### src/rtl/m68k_bus_responder_pkg.sv
// m68k_bus_responder_pkg
//   Shared types and constants for the 68k bus target: responder state
//   encodings, DSACK termination codes and the window decode helper.
package m68k_bus_responder_pkg;

    typedef enum logic [3:0] {
        RSP_IDLE       = 4'd0,
        RSP_DECODE     = 4'd1,
        RSP_IGNORE     = 4'd2,
        RSP_WAIT_DS    = 4'd3,
        RSP_REQUEST    = 4'd4,
        RSP_WAIT_READY = 4'd5,
        RSP_DELAY      = 4'd6,
        RSP_ACK        = 4'd7,
        RSP_ERROR      = 4'd8
    } rsp_state_e;

    localparam logic [1:0] DSACK_16BIT = 2'b01;
    localparam logic [1:0] DSACK_NONE  = 2'b11;

    function automatic logic addr_hit(input logic [23:0] addr,
                                      input logic [23:0] base,
                                      input logic [23:0] mask);
        return (addr & mask) == (base & mask);
    endfunction

endpackage

### src/rtl/m68k_bus_responder_if.sv
// m68k_bus_responder_if
//   Bus-side and register-backend signals of the responder.
//   slave  : the responder (m68k_bus_responder)
//   master : the bus initiator plus the register backend (e.g. a testbench)
interface m68k_bus_responder_if;
    logic        AS_n;
    logic        DS_n;
    logic        RW;
    logic [23:0] ADDR;
    logic [15:0] DATA_IN;
    logic [15:0] DATA_OUT;
    logic        DATA_OE;
    logic [1:0]  DSACK_n;
    logic        BERR_n;
    logic [7:0]  REG_ADDR;
    logic [15:0] REG_WDATA;
    logic        REG_WE;
    logic        REG_RE;
    logic [15:0] REG_RDATA;
    logic        REG_READY;

    modport slave (
        input  AS_n, DS_n, RW, ADDR, DATA_IN, REG_RDATA, REG_READY,
        output DATA_OUT, DATA_OE, DSACK_n, BERR_n,
               REG_ADDR, REG_WDATA, REG_WE, REG_RE
    );

    modport master (
        output AS_n, DS_n, RW, ADDR, DATA_IN, REG_RDATA, REG_READY,
        input  DATA_OUT, DATA_OE, DSACK_n, BERR_n,
               REG_ADDR, REG_WDATA, REG_WE, REG_RE
    );
endinterface

### src/rtl/m68k_bus_responder_bus_sync.sv
// m68k_bus_responder_bus_sync
//   Two-flop synchroniser for an asynchronous active-low bus strobe.
//   Resets to 1 so a strobe reads as deasserted straight out of reset.
//   clk_i, rst_ni : clock, async active-low reset
//   d_i           : asynchronous input
//   q_o           : synchronised output
module m68k_bus_responder_bus_sync (
    input  logic clk_i,
    input  logic rst_ni,
    input  logic d_i,
    output logic q_o
);
    logic [1:0] sync_q;

    always_ff @(posedge clk_i or negedge rst_ni) begin
        if (!rst_ni) sync_q <= 2'b11;
        else         sync_q <= {sync_q[0], d_i};
    end

    assign q_o = sync_q[1];
endmodule

### src/rtl/m68k_bus_responder.sv
// m68k_bus_responder
//   68k bus target: decodes its address window, issues one register-backend
//   access per AS cycle and terminates with DSACK (16-bit port) or BERR when
//   the backend fails to answer in time.
//   CLK, nRESET : clock, async active-low reset
//   bus         : bus + backend signals (slave modport)
module m68k_bus_responder
    import m68k_bus_responder_pkg::*;
#(
    parameter logic [23:0] BASE_ADDR   = 24'hE80000,
    parameter logic [23:0] ADDR_MASK   = 24'hFF0000,
    parameter int unsigned WAIT_STATES = 2,
    parameter int unsigned TIMEOUT     = 64
) (
    input  logic                  CLK,
    input  logic                  nRESET,
    m68k_bus_responder_if.slave   bus
);
    // One counter serves both the backend timeout and the wait-state delay.
    localparam int CNT_W = (TIMEOUT > 16) ? $clog2(TIMEOUT) : 4;
    // WAIT_READY is entered with the counter at 0, so the last waiting cycle
    // is TIMEOUT-2: BERR then lands TIMEOUT cycles after the REG_RE/WE pulse.
    localparam logic [CNT_W-1:0] TO_LAST = CNT_W'(TIMEOUT - 2);
    localparam logic [CNT_W-1:0] WS_LAST = CNT_W'(WAIT_STATES);

    logic as_s, ds_s;

    m68k_bus_responder_bus_sync u_as_sync (
        .clk_i (CLK), .rst_ni (nRESET), .d_i (bus.AS_n), .q_o (as_s)
    );
    m68k_bus_responder_bus_sync u_ds_sync (
        .clk_i (CLK), .rst_ni (nRESET), .d_i (bus.DS_n), .q_o (ds_s)
    );

    rsp_state_e       state_q, state_d;
    logic             arm_q;
    logic             rw_q, rw_d;
    logic [7:0]       reg_addr_q, reg_addr_d;
    logic [15:0]      wdata_q, wdata_d;
    logic [15:0]      dout_q, dout_d;
    logic [CNT_W-1:0] cnt_q, cnt_d;
    logic [1:0]       dsack_q, dsack_d;
    logic             berr_q, berr_d;
    logic             oe_q, oe_d;
    logic             we_q, we_d;
    logic             re_q, re_d;

    always_comb begin
        state_d    = state_q;
        rw_d       = rw_q;
        reg_addr_d = reg_addr_q;
        wdata_d    = wdata_q;
        dout_d     = dout_q;
        cnt_d      = cnt_q;

        if (state_q != RSP_IDLE && as_s) begin
            // AS released (normal end or abort): back to IDLE from anywhere.
            state_d = RSP_IDLE;
        end else begin
            case (state_q)
                RSP_IDLE: begin
                    // arm_q guarantees a full high cycle in IDLE, so the tail
                    // of the previous cycle is never mistaken for a new one.
                    if (!as_s && arm_q) state_d = RSP_DECODE;
                end
                RSP_DECODE: begin
                    rw_d       = bus.RW;
                    reg_addr_d = bus.ADDR[8:1];
                    state_d    = addr_hit(bus.ADDR, BASE_ADDR, ADDR_MASK)
                                 ? RSP_WAIT_DS : RSP_IGNORE;
                end
                RSP_WAIT_DS: begin
                    if (!ds_s) begin
                        if (!rw_q) wdata_d = bus.DATA_IN;
                        state_d = RSP_REQUEST;
                    end
                end
                RSP_REQUEST: begin
                    cnt_d   = '0;
                    state_d = RSP_WAIT_READY;
                end
                RSP_WAIT_READY: begin
                    if (bus.REG_READY) begin
                        if (rw_q) dout_d = bus.REG_RDATA;
                        cnt_d   = '0;
                        state_d = RSP_DELAY;
                    end else if (cnt_q == TO_LAST) begin
                        state_d = RSP_ERROR;
                    end else begin
                        cnt_d = cnt_q + 1'b1;
                    end
                end
                RSP_DELAY: begin
                    if (cnt_q == WS_LAST) state_d = RSP_ACK;
                    else                  cnt_d   = cnt_q + 1'b1;
                end
                RSP_IGNORE, RSP_ACK, RSP_ERROR: ;
                default: state_d = RSP_IDLE;
            endcase
        end

        // Outputs are registered from the next state so they switch on the
        // same edge as the state, glitch-free.
        dsack_d = (state_d == RSP_ACK) ? DSACK_16BIT : DSACK_NONE;
        berr_d  = (state_d != RSP_ERROR);
        oe_d    = (state_d == RSP_ACK) && rw_q;
        we_d    = (state_d == RSP_REQUEST) && !rw_q;
        re_d    = (state_d == RSP_REQUEST) && rw_q;
    end

    always_ff @(posedge CLK or negedge nRESET) begin
        if (!nRESET) begin
            state_q    <= RSP_IDLE;
            arm_q      <= 1'b0;
            rw_q       <= 1'b0;
            reg_addr_q <= '0;
            wdata_q    <= '0;
            dout_q     <= '0;
            cnt_q      <= '0;
            dsack_q    <= DSACK_NONE;
            berr_q     <= 1'b1;
            oe_q       <= 1'b0;
            we_q       <= 1'b0;
            re_q       <= 1'b0;
        end else begin
            state_q    <= state_d;
            arm_q      <= (state_q == RSP_IDLE) && as_s;
            rw_q       <= rw_d;
            reg_addr_q <= reg_addr_d;
            wdata_q    <= wdata_d;
            dout_q     <= dout_d;
            cnt_q      <= cnt_d;
            dsack_q    <= dsack_d;
            berr_q     <= berr_d;
            oe_q       <= oe_d;
            we_q       <= we_d;
            re_q       <= re_d;
        end
    end

    assign bus.DATA_OUT  = dout_q;
    assign bus.DATA_OE   = oe_q;
    assign bus.DSACK_n   = dsack_q;
    assign bus.BERR_n    = berr_q;
    assign bus.REG_ADDR  = reg_addr_q;
    assign bus.REG_WDATA = wdata_q;
    assign bus.REG_WE    = we_q;
    assign bus.REG_RE    = re_q;
endmodule
### src/flat_wrapper.sv
// flat-port wrapper written by rule: the top's interface ports become plain ports
module m68k_bus_responder_flat import m68k_bus_responder_pkg::*;
#(
    parameter logic [23:0] BASE_ADDR   = 24'hE80000,
    parameter logic [23:0] ADDR_MASK   = 24'hFF0000,
    parameter int unsigned WAIT_STATES = 2,
    parameter int unsigned TIMEOUT     = 64
)
  (CLK, nRESET, bus_AS_n, bus_DS_n, bus_RW, bus_ADDR, bus_DATA_IN, bus_REG_RDATA, bus_REG_READY, bus_DATA_OUT, bus_DATA_OE, bus_DSACK_n, bus_BERR_n, bus_REG_ADDR, bus_REG_WDATA, bus_REG_WE, bus_REG_RE);
  m68k_bus_responder_if bus_i ();
  input  logic CLK;
  input  logic nRESET;
  input wire logic [$bits(bus_i.AS_n)-1:0] bus_AS_n;
  input wire logic [$bits(bus_i.DS_n)-1:0] bus_DS_n;
  input wire logic [$bits(bus_i.RW)-1:0] bus_RW;
  input wire logic [$bits(bus_i.ADDR)-1:0] bus_ADDR;
  input wire logic [$bits(bus_i.DATA_IN)-1:0] bus_DATA_IN;
  input wire logic [$bits(bus_i.REG_RDATA)-1:0] bus_REG_RDATA;
  input wire logic [$bits(bus_i.REG_READY)-1:0] bus_REG_READY;
  output wire logic [$bits(bus_i.DATA_OUT)-1:0] bus_DATA_OUT;
  output wire logic [$bits(bus_i.DATA_OE)-1:0] bus_DATA_OE;
  output wire logic [$bits(bus_i.DSACK_n)-1:0] bus_DSACK_n;
  output wire logic [$bits(bus_i.BERR_n)-1:0] bus_BERR_n;
  output wire logic [$bits(bus_i.REG_ADDR)-1:0] bus_REG_ADDR;
  output wire logic [$bits(bus_i.REG_WDATA)-1:0] bus_REG_WDATA;
  output wire logic [$bits(bus_i.REG_WE)-1:0] bus_REG_WE;
  output wire logic [$bits(bus_i.REG_RE)-1:0] bus_REG_RE;
  assign bus_i.AS_n = bus_AS_n;
  assign bus_i.DS_n = bus_DS_n;
  assign bus_i.RW = bus_RW;
  assign bus_i.ADDR = bus_ADDR;
  assign bus_i.DATA_IN = bus_DATA_IN;
  assign bus_i.REG_RDATA = bus_REG_RDATA;
  assign bus_i.REG_READY = bus_REG_READY;
  assign bus_DATA_OUT = bus_i.DATA_OUT;
  assign bus_DATA_OE = bus_i.DATA_OE;
  assign bus_DSACK_n = bus_i.DSACK_n;
  assign bus_BERR_n = bus_i.BERR_n;
  assign bus_REG_ADDR = bus_i.REG_ADDR;
  assign bus_REG_WDATA = bus_i.REG_WDATA;
  assign bus_REG_WE = bus_i.REG_WE;
  assign bus_REG_RE = bus_i.REG_RE;
  m68k_bus_responder #(.BASE_ADDR(BASE_ADDR), .ADDR_MASK(ADDR_MASK), .WAIT_STATES(WAIT_STATES), .TIMEOUT(TIMEOUT)) u_core (.CLK(CLK), .nRESET(nRESET), .bus(bus_i));
endmodule
### config.mk
export PLATFORM = ihp-sg13g2
export DESIGN_NAME = m68k_bus_responder_flat
export DESIGN_NICKNAME = d
export VERILOG_FILES = /design/src/rtl/m68k_bus_responder_pkg.sv /design/src/rtl/m68k_bus_responder_if.sv /design/src/rtl/m68k_bus_responder_bus_sync.sv /design/src/rtl/m68k_bus_responder.sv /design/src/flat_wrapper.sv
export SDC_FILE = /design/constraint.sdc
export NUM_CORES = 1
export LEC_CHECK = 0
export ABC_AREA = 1
export ABC_CLOCK_PERIOD_IN_PS = 1400
export BUFFER_PORTS_ARGS = -buffer_cell sg13g2_buf_2
export CAP_MARGIN = 20
export CORE_MARGIN = 20
export CORE_UTILIZATION = 50
export CTS_CLUSTER_DIAMETER = 30
export DETAILED_ROUTE_END_ITERATION = 12
export GPL_TIMING_DRIVEN = 0
export PLACE_DENSITY_LB_ADDON = 0.08
export SETUP_SLACK_MARGIN = 0.1
export SLEW_MARGIN = 20
export SYNTH_ARGS = -nofsm -noshare
export SYNTH_HDL_FRONTEND = slang
export SYNTH_SLANG_ARGS = --single-unit
### constraint.sdc
create_clock -name CLK -period 1.4 [get_ports CLK]
set_clock_uncertainty 0.1 [all_clocks]
set_input_delay 0.28 -clock CLK [delete_from_list [all_inputs] [get_ports CLK]]
set_output_delay 0.28 -clock CLK [all_outputs]
set_load 0.05 [all_outputs]
==> flow_summary_export.csv, run 1 <==
group,metric,value,unit
status,outcome,"finished with violations",
status,violations,"max-fanout violations",
floorplan,dieArea,0.0190,mm^2
clocking,clk_latency,0.33,ns
clocking,clk_pin_slew_worst_paths,0.03,ns
synthesis,yosysSeqAreaShare,0.624,
synthesis,synth.most_common_cell,"dfrbpq_1",
floorplan,ioPinCount,108,
synthesis,synth-seq-cells,61,
grt,grt_pass1_vias,2103,
synthesis,synth_flop_cell,"dfrbpq_1",
critical_path,critPathLaunchType,"register",
sta,post-route-min-period,1.24,ns
finish,final_cell_area,0.00635,mm^2
power_and_ir_drop,power_frac_comb,0.286,
sta,drv_fanout,1,
sta,fin_setup_tns,0,ns
power_and_ir_drop,switchingPower,1.81,mW
grt,metal3_usage,0.112,
clocking,cts.htree.levels,4,
finish,final_nets,435,
clocking,root_buffer,"buf_4",
power_and_ir_drop,peakVddDrop,0.00540,V
route,via_per_inst,5.33,
route,first_pass_iters,4,
job,maxCapViolations,0,
floorplan,taps,0,
grt,grt-ovfl-total,0,
grt,groute.usage.overall,0.0674,
clocking,numClockSinks,61,
floorplan,fp-row-count,25,
finish,final_cells,374,
place,dpl-instance-area,0.00577,mm^2
route,final_antenna_net_count,0,
sta,setup_viol_count_final,0,
synthesis,synth_nets,292,
critical_path,required,1.51,ns
route,wl_per_cell,24.7,um
clocking,cts_buffer_depth,2,
hold_path,min_path_type,"in -> reg",
sta,maxSlewViolCount,0,
route,initialDrtViolationCount,102,
power_and_ir_drop,clock_power_share,0.209,
grt,grt_max_degree,17,
hold_path,hold_depth,2,
route,wl,9.25,mm
critical_path,cp-endpoint,"u_core.bus.DATA_OUT[14]",
floorplan,die_height,138,um
power_and_ir_drop,internal_power,4.58,mW
critical_path,arrival,1.35,ns
grt,metal4_usage,0,
place,dp_cells,340,
power_and_ir_drop,switching_share,0.283,
grt,globalRoute.busiestLayer,"Metal2",
place,gp_congestion,0.570,
place,dp_hpwl,7.13,mm
synthesis,synthTopCellsByCount,"dfrbpq_1 (61), mux2_1 (41), nand2_1 (36)",
floorplan,core_area,0.00921,mm^2
grt,grt_util_metal2,0.163,
synthesis,ys_types,21,
sta,rsz0062_at_grt,"false",
clocking,cts_tree,"built",
critical_path,crit_fanout,8,
power_and_ir_drop,total_power,6.39,mW
synthesis,yosys-top-cells-area,"dfrbpq_1 (62%), mux2_1 (16%), nand2_1 (5.5%), nor2_1 (2.9%), nand3_1 (2.7%)",
finish,fill_cells,429,
route,dr_total_vias,1994,
clocking,cts_made_buffers,17,
floorplan,die_w,138,um
finish,utilization,0.690,
critical_path,ff2ff_setup_slack,0.16,ns
place,io_buffer_count,98,
synthesis,syn_inst,230,
sta,relSlewSlack,0.910,
finish,antenna_cells,0,
finish,seqCellArea,0.00299,mm^2
power_and_ir_drop,pwr-share-seq,0.506,
hold_path,hold_start,"bus_REG_RDATA[7]",
floorplan,initial_utilization,0.520,
route,drcViolationCount,0,
synthesis,ys_warn_count,1,
grt,grt_pass1_wl,13.9,mm
critical_path,rr_startpoint,"u_core.state_q[2]",
sta,fin_crit_sh,0.887,
power_and_ir_drop,p_per_area,1010,mW/mm^2
critical_path,startpoint,"u_core.state_q[2]",
critical_path,r2r_end,"u_core.bus.DATA_OUT[14]",
grt,grt_antenna_before_repair,0,
sta,tightest_slew,0.226,ns
critical_path,r2r_cells,7,
finish,area_delta_synth_final,32.6,%
synthesis,syn_area,0.00479,mm^2
sta,finalHoldViolCount,0,
power_and_ir_drop,leakagePower,226,nW
synthesis,synth.largest_area_cell,"dfrbpq_1",
critical_path,worstSetupPathType,"reg -> reg",
sta,fmax,805,MHz
finish,drive_gt1_frac,0.369,
critical_path,end_kind,"register",
synthesis,synth_top_area_frac,0.624,
synthesis,syn-mean-instance-area,20.8,um^2
finish,multiInputGateArea,0.00162,mm^2
registers in the layout, summed over array words and instances, names as in the netlist, 2 cells and up:
signal	cells
u_core.bus.REG_WDATA	16
u_core.state_q	4
u_core.u_ds_sync.sync_q	2
u_core.bus.REG_ADDR	8
u_core.cnt_q	6
u_core.bus.DATA_OUT	16
u_core.u_as_sync.sync_q	2
cell usage in the layout (no fill, tap or decap), drive strengths merged:
cell,instances
nand2,37
nand2b,3
a21oi,6
inv,25
dlygate4sd3,2
nor2b,6
nor3,8
nor4,1
xnor2,3
nand3,14
buf,144
dfrbpq,61
tiehi,1
nor2,22
mux2,41
worst max-delay path, stage by stage, from the launching register on:
cell and delay [ns]:
dfrbpq_1 0.19, inv_1 0.05, nor2_2 0.14, nor2b_2 0.17, nand2_2 0.09, buf_8 0.09, buf_2 0.13, mux2_1 0.16
how the worst min path moves through the flow:
stage	end	slack, ns
finish	u_core.bus.DATA_OUT[7]	0.04
global route	u_core.bus.REG_WDATA[11]	0.007
CTS	u_core.bus.REG_WDATA[11]	0.03
detailed placement	u_core.u_ds_sync.sync_q[1]	0.09
global placement	u_core.u_as_sync.sync_q[1]	0.08
floorplan	u_core.u_as_sync.sync_q[1]	0.08
per-layer routing:
layer   share of wire  wire length, um  up-vias
Metal5              0                0        -
Metal4          0.015              143        0
Metal3           0.46             4250       37
Metal2           0.53             4860      870
Metal1              -                -     1087
per-stage QoR:
stage,hold WS [ns],worst slack (ns)
after floorplan,0.0836,0.273
after global placement,0.0840,0.0469
after detailed placement,0.0856,-0.0929
after CTS,0.0322,0.125
after global routing,0.00671,0.0694
final,0.0411,0.159
power groups by stage:
stage / sequential, mW / combinational [mW] / clock (mW)
final: 3.23 / 1.83 / 1.33
after global routing: 3.27 / 1.92 / 1.43
after detailed placement: 3.25 / 1.75 / 0
after CTS: 3.25 / 1.76 / 1.36
after floorplan: 3.96 / 0.482 / 0
after global placement: 3.25 / 1.72 / 0
cell type report:
type,count,area share
tie cells,1,0.00114
clock inverters,3,0.00257
repair buffers,124,0.179
inverters,22,0.0189
flip-flops and latches,61,0.471
plain buffers,5,0.0106
multi-input cells,141,0.255
clock buffers,17,0.0617
cells by family after synthesis:
family          after synthesis  synth area share
mux                          41             0.155
buf+inv                      27            0.0390
simple gates                 91             0.159
flops                        61             0.624
compound gates                6            0.0125
other cells                   1           0.00152
xor+xnor                      3           0.00909
repair_timing:
action,CTS,global route
hold buffers,2,0
hold endpoints to repair,2,0
pin swaps,1,3
endpoints found under the setup margin,16,30
setup buffers,5,7
gates resized for setup,5,6
(Power assumes the default switching activity.)
==> run 2: changes to the inputs <==
ABC_AREA = not set   (was 1)
CORE_UTILIZATION = 49   (was 50)
==> run 2 against run 1 <==
- synthesized cell count is 15% lower
- die area hardly changed
- cell area is 3.3% higher
- power is 16% lower
- critical path depth stayed put
- the flow still finishes with violations (max-fanout violations)
==> flow_summary_export.csv, run 2 <==
group,metric,value,unit
sta,post-route-min-period,1.30,ns
grt,grt_pass1_wl,14.1,mm
clocking,clk_latency,0.32,ns
floorplan,dieArea,0.0190,mm^2
power_and_ir_drop,peakVddDrop,0.00593,V
power_and_ir_drop,p_per_area,816,mW/mm^2
place,gp_congestion,0.580,
route,final_antenna_net_count,0,
status,violations,"max-fanout violations",
critical_path,required,1.51,ns
critical_path,arrival,1.40,ns
critical_path,crit_fanout,8,
sta,tightest_slew,0.235,ns
clocking,clk_pin_slew_worst_paths,0.03,ns
clocking,cts.htree.levels,4,
finish,layout_commonest_cell,"buf_2",
sta,fin_crit_sh,0.926,
route,via_per_inst,5.52,
route,wl,9.47,mm
grt,grt_max_degree,17,
synthesis,synth.largest_area_cell,"dfrbpq_1",
route,first_pass_iters,4,
synthesis,syn-mean-instance-area,24.0,um^2
sta,fmax,771,MHz
clocking,cts_made_buffers,17,
finish,antenna_cells,0,
route,initialDrtViolationCount,92,
sta,setup_viol_count_final,0,
floorplan,initial_utilization,0.510,
critical_path,cp_slowest_stage_delay,0.19,ns
route,wl_per_cell,26.5,um
sta,relSlewSlack,0.906,
finish,utilization,0.712,
synthesis,ys_types,30,
route,wl_metal2,5.08,mm
finish,final_cells,357,
hold_path,min_path_type,"in -> reg",
route,drcViolationCount,0,
sta,maxSlewViolCount,0,
floorplan,ioPinCount,108,
place,io_buffer_count,98,
power_and_ir_drop,leakagePower,224,nW
sta,fin_setup_tns,0,ns
floorplan,die_height,138,um
grt,grt_antenna_before_repair,0,
synthesis,yosysSeqAreaShare,0.636,
floorplan,die_w,138,um
route,dr_total_vias,1970,
critical_path,crit_family,"simple AND/OR/NAND/NOR gates",
finish,drive_gt1_frac,0.437,
synthesis,synth_top_area_frac,0.636,
synthesis,yosys-top-cells-area,"dfrbpq_1 (64%), mux2_1 (13%), mux2_2 (3.0%), a21o_1 (1.9%), nor4_1 (1.6%)",
clocking,numClockSinks,61,
route,metal4_length,142,um
synthesis,synth_nets,258,
critical_path,cp_slowest_cell,"dfrbpq_2",
synthesis,synth.most_common_cell,"dfrbpq_1",
floorplan,core_area,0.00921,mm^2
critical_path,critPathLaunchType,"register",
clocking,root_buffer,"buf_4",
critical_path,worstSetupPathType,"reg -> reg",
finish,area_delta_synth_final,39.6,%
critical_path,crit_chain,"buf_8, buf_16, and2_1, nand4_1, nor2_2, buf_4, mux2_2",
finish,final_nets,418,
critical_path,end_kind,"register",
sta,drv_fanout,1,
synthesis,syn_area,0.00470,mm^2
status,outcome,"finished with violations",
place,post-place-ws,-0.429,ns
sta,rsz0062_at_grt,"true",
synthesis,synth_flop_cell,"dfrbpq_1",
synthesis,ys_warn_count,1,
floorplan,fp-row-count,25,
route,wl_metal3,4.24,mm
job,maxCapViolations,0,
synthesis,syn_inst,196,
clocking,cts_tree,"built",
critical_path,crit_buf_inv,3,
sta,worst_slack,0.104,ns
sta,finalHoldViolCount,0,
critical_path,ff2ff_setup_slack,0.10,ns
grt,groute.usage.overall,0.0680,
grt,grt-ovfl-total,0,
place,dp_cells,310,
finish,final_cell_mix,"buf_2 (102), dfrbpq_1 (57), mux2_1 (34), buf_1 (32), buf_8 (23)",
floorplan,taps,0,
grt,grt_pass1_vias,2100,
clocking,cts_buffer_depth,2,
synthesis,synthTopCellsByCount,"dfrbpq_1 (61), mux2_1 (34), inv_1 (9)",
place,dp_hpwl,7.24,mm
synthesis,synth-seq-cells,61,
[run 2: changes by cell type after synthesis, sizes merged, moves of 7 or more]
cell | previous run | this run
nand2 | 37 | 7
nor2 | 22 | 5
inv | 22 | 9
nand3 | 14 | 6
a21o | 0 | 7
nor4 | 1 | 8
[run 2: final timing paths]
| check | startpoint | endpoint | cells after the start |
|---|---|---|---|
| max | u_core.state_q[0] | u_core.bus.REG_WDATA[4] | 7 |
| min | bus_DATA_IN[10] | u_core.bus.REG_WDATA[10] | 2 |
| max reg2reg | u_core.state_q[0] | u_core.bus.REG_WDATA[4] | 7 |
| min reg2reg | u_core.u_ds_sync.sync_q[0] | u_core.u_ds_sync.sync_q[1] | 0 |
| max in group asynchronous | nRESET | u_core.bus.REG_WDATA[1] | 4 |
| min in group asynchronous | nRESET | u_core.bus.DATA_OUT[7] | 2 |
[run 2: cell type report]
type / instances / area, um^2
Buffer: 6 / 99.8
Clock buffer: 17 / 392
Clock inverter: 3 / 16.3
Fill cell: 385 / 2650
Inverter: 9 / 49.0
Multi-Input combinational cell: 119 / 1620
Sequential cell: 61 / 3000
Tie cell: 1 / 7.26
Timing Repair Buffer: 141 / 1380
[run 2: metrics by stage]
step                hold slack (ns)  power [mW]  instance area (um^2)
detailed placement           0.0842        3.88                  5700
global placement             0.0839        3.84                  5590
CTS                          0.0332        5.26                  6300
floorplan                    0.0836        3.54                  4700
finish                       0.0433        5.35                  6560
global route                 0.0214        5.53                  6560
[run 2: cells by family (layout without fill, tap and decap cells)]
| logic type | Yosys count | in the layout | share of synthesized area |
|---|---|---|---|
| flip-flops | 61 | 61 | 0.636 |
| other | 1 | 1 | 0.00154 |
| AO/OA/AOI/OAI | 19 | 19 | 0.0432 |
| AND/OR/NAND/NOR | 59 | 59 | 0.127 |
| multiplexers | 41 | 41 | 0.161 |
| buffers and inverters | 15 | 176 | 0.0317 |
[run 2: power breakdown]
group          total [mW]  switching [mW]  internal, mW
Combinational        1.18           0.649         0.532
Clock                1.32           0.459         0.864
Sequential           2.85           0.108          2.74
Total                5.35            1.22          4.14
[run 2: repair_timing]
action                                  4_1_cts  5_1_grt
hold buffers                                  2        0
endpoints found under the hold margin         2        0
endpoints found under the setup margin       48       46
setup buffers                                11       14
resized for setup                            18       20
pin swaps                                     7       12
[run 2: routing by layer]
layer | global-route usage | part of all wire
Metal5 | 0 | 0
Metal4 | 0 | 0.015
Metal3 | 0.107 | 0.45
Metal2 | 0.172 | 0.54
==> run 3: changes to the inputs <==
ABC_CLOCK_PERIOD_IN_PS = 1500   (was 1400)
CORE_UTILIZATION = 53   (was 49)
SLEW_MARGIN = 0   (was 20)
clock period = 1.5 ns   (was 1.4 ns; I/O delays follow)
==> run 3 against run 2 <==
- the flow still finishes with violations (max-fanout violations)
- hold slack improved by 0.017 ns
- worst setup slack better by 0.067 ns
- die area is 5.4% lower
- cell area down 3.8%
- cell count decreased by 3.9%
- utilization is 3.1 points higher
- register-to-register slack better by 0.07 ns
==> flow_summary_export.csv, run 3 (synthesis results as in run 2) <==
group,metric,value,unit
status,outcome,"finished with violations",
status,violations,"max-fanout violations",
floorplan,core_area,0.00849,mm^2
grt,grt_pass1_wl,14.0,mm
critical_path,r2r_cells,7,
critical_path,crit_chain,"nand4_1, nor4_2, nand3b_1, buf_4, buf_4, a21o_1, a21o_1",
critical_path,ff2ff_setup_slack,0.17,ns
critical_path,required,1.61,ns
sta,tightest_slew,0.239,ns
sta,relSlewSlack,0.905,
clocking,cts_tree,"built",
clocking,cts_made_buffers,17,
power_and_ir_drop,leakagePower,187,nW
power_and_ir_drop,p_per_area,775,mW/mm^2
sta,worst_slack,0.171,ns
finish,final_nets,404,
power_and_ir_drop,peakVddDrop,0.00799,V
grt,grt_antenna_before_repair,0,
critical_path,crit_family,"simple AND/OR/NAND/NOR gates",
route,dr_total_vias,1943,
route,via_per_inst,5.66,
route,first_pass_iters,4,
critical_path,worstSetupPathType,"reg -> reg",
hold_path,hold_depth,2,
place,io_buffer_count,98,
place,dp_hpwl,7.34,mm
sta,setup_viol_count_final,0,
critical_path,cp_slowest_stage_delay,0.21,ns
route,wl_per_cell,27.4,um
clocking,clk_latency,0.33,ns
power_and_ir_drop,total_power,4.89,mW
floorplan,fp-row-count,24,
critical_path,r2r_end,"u_core.cnt_q[5]",
clocking,cts.htree.levels,4,
clocking,clk_pin_slew_worst_paths,0.03,ns
finish,antenna_cells,0,
finish,final_cell_mix,"buf_2 (102), dfrbpq_1 (56), mux2_1 (34), buf_8 (21), buf_1 (19)",
sta,rsz0062_at_grt,"true",
route,initialDrtViolationCount,78,
place,post-place-ws,-0.324,ns
route,drcViolationCount,0,
floorplan,ioPinCount,108,
clocking,cts_buffer_depth,2,
critical_path,cp_slowest_cell,"dfrbpq_2",
place,dpl-instance-area,0.00570,mm^2
sta,fin_crit_sh,0.886,
sta,maxSlewViolCount,0,
finish,final_cell_area,0.00631,mm^2
sta,finalHoldViolCount,0,
hold_path,hold_start,"bus_DATA_IN[6]",
sta,hold_ws,0.0607,ns
grt,grt_max_degree,17,
place,gp_congestion,0.585,
hold_path,hold_path_end,"u_core.bus.REG_WDATA[6]",
floorplan,die_w,134,um
grt,grt-ovfl-total,0,
clocking,root_buffer,"buf_4",
critical_path,crit_fanout,8,
critical_path,arrival,1.44,ns
sta,drv_fanout,1,
clocking,numClockSinks,61,
critical_path,critPathLaunchType,"register",
route,final_antenna_net_count,0,
floorplan,dieArea,0.0180,mm^2
sta,post-route-min-period,1.33,ns
grt,groute.usage.overall,0.0740,
hold_path,min_path_type,"in -> reg",
finish,drive_gt1_frac,0.429,
grt,grt_pass1_vias,2061,
critical_path,end_kind,"register",
critical_path,rr_startpoint,"u_core.cnt_q[2]",
floorplan,initial_utilization,0.553,
job,maxCapViolations,0,
finish,area_delta_synth_final,34.2,%
sta,fmax,753,MHz
floorplan,die_height,134,um
route,wl,9.39,mm
critical_path,crit_buf_inv,2,
finish,layout_commonest_cell,"buf_2",
finish,fill_cells,355,
floorplan,taps,0,
[run 3: power breakdown]
group	internal (mW)	total, mW	switching [mW]
Clock	0.807	1.24	0.434
Sequential	2.55	2.65	0.0998
Combinational	0.415	0.991	0.576
[run 3: worst max-delay path by stage]
| stage | from | endpoint | slack [ns] | cells past startpoint |
|---|---|---|---|---|
| after floorplan | u_core.state_q[0] | u_core.bus.REG_WDATA[10] | 0.28 | 6 |
| after global placement | u_core.state_q[1] | u_core.bus.REG_WDATA[9] | 0.08 | 5 |
| after detailed placement | u_core.state_q[0] | u_core.bus.REG_WDATA[13] | -0.32 | 8 |
| after CTS | u_core.state_q[0] | u_core.bus.REG_WDATA[8] | 0.09 | 8 |
| after global routing | u_core.state_q[0] | u_core.bus.REG_WDATA[8] | 0.09 | 8 |
| final | u_core.cnt_q[2] | u_core.cnt_q[5] | 0.17 | 7 |
[run 3: routing by layer]
layer / GRT usage / vias to the layer above / routed length (um)
Metal1: - / 1046 / -
Metal2: 0.186 / 877 / 5110
Metal3: 0.118 / 20 / 4200
Metal4: 0 / 0 / 77
Metal5: 0 / - / 0
[run 3: layout make-up]
class / count / area, um^2 / share of cell area
tie: 1 / 7.26 / 0.00115
clock inverter: 3 / 16.3 / 0.00259
timing repair buffer: 127 / 1190 / 0.188
sequential: 61 / 3000 / 0.475
inverter: 9 / 49.0 / 0.00777
buffer: 6 / 99.8 / 0.0158
clock buffer: 17 / 392 / 0.0621
multi-input combinational: 119 / 1560 / 0.247
[run 3: per-stage QoR]
step / instances / setup TNS (ns) / utilization
final: 343 / 0 / 0.743
after global routing: 343 / 0 / 0.743
after CTS: 338 / 0 / 0.732
after detailed placement: 310 / -4.41 / 0.672
after global placement: 294 / 0 / 0.658
after floorplan: 196 / 0 / -
[run 3: timing repair]
item                                    4_1_cts  5_1_grt
endpoints found under the hold margin         2        0
resized for setup                             9       13
endpoints found under the setup margin       39       44
hold buffers                                  2        0
pin swaps                                     5        5
setup buffers                                 6        5
[run 3: worst register-to-register path, stage delays in order (launching register included)]
cell and delay (ns):
dfrbpq_2 0.21, nand4_1 0.18, nor4_2 0.21, nand3b_1 0.13, buf_4 0.11, buf_4 0.10, a21o_1 0.08, a21o_1 0.10
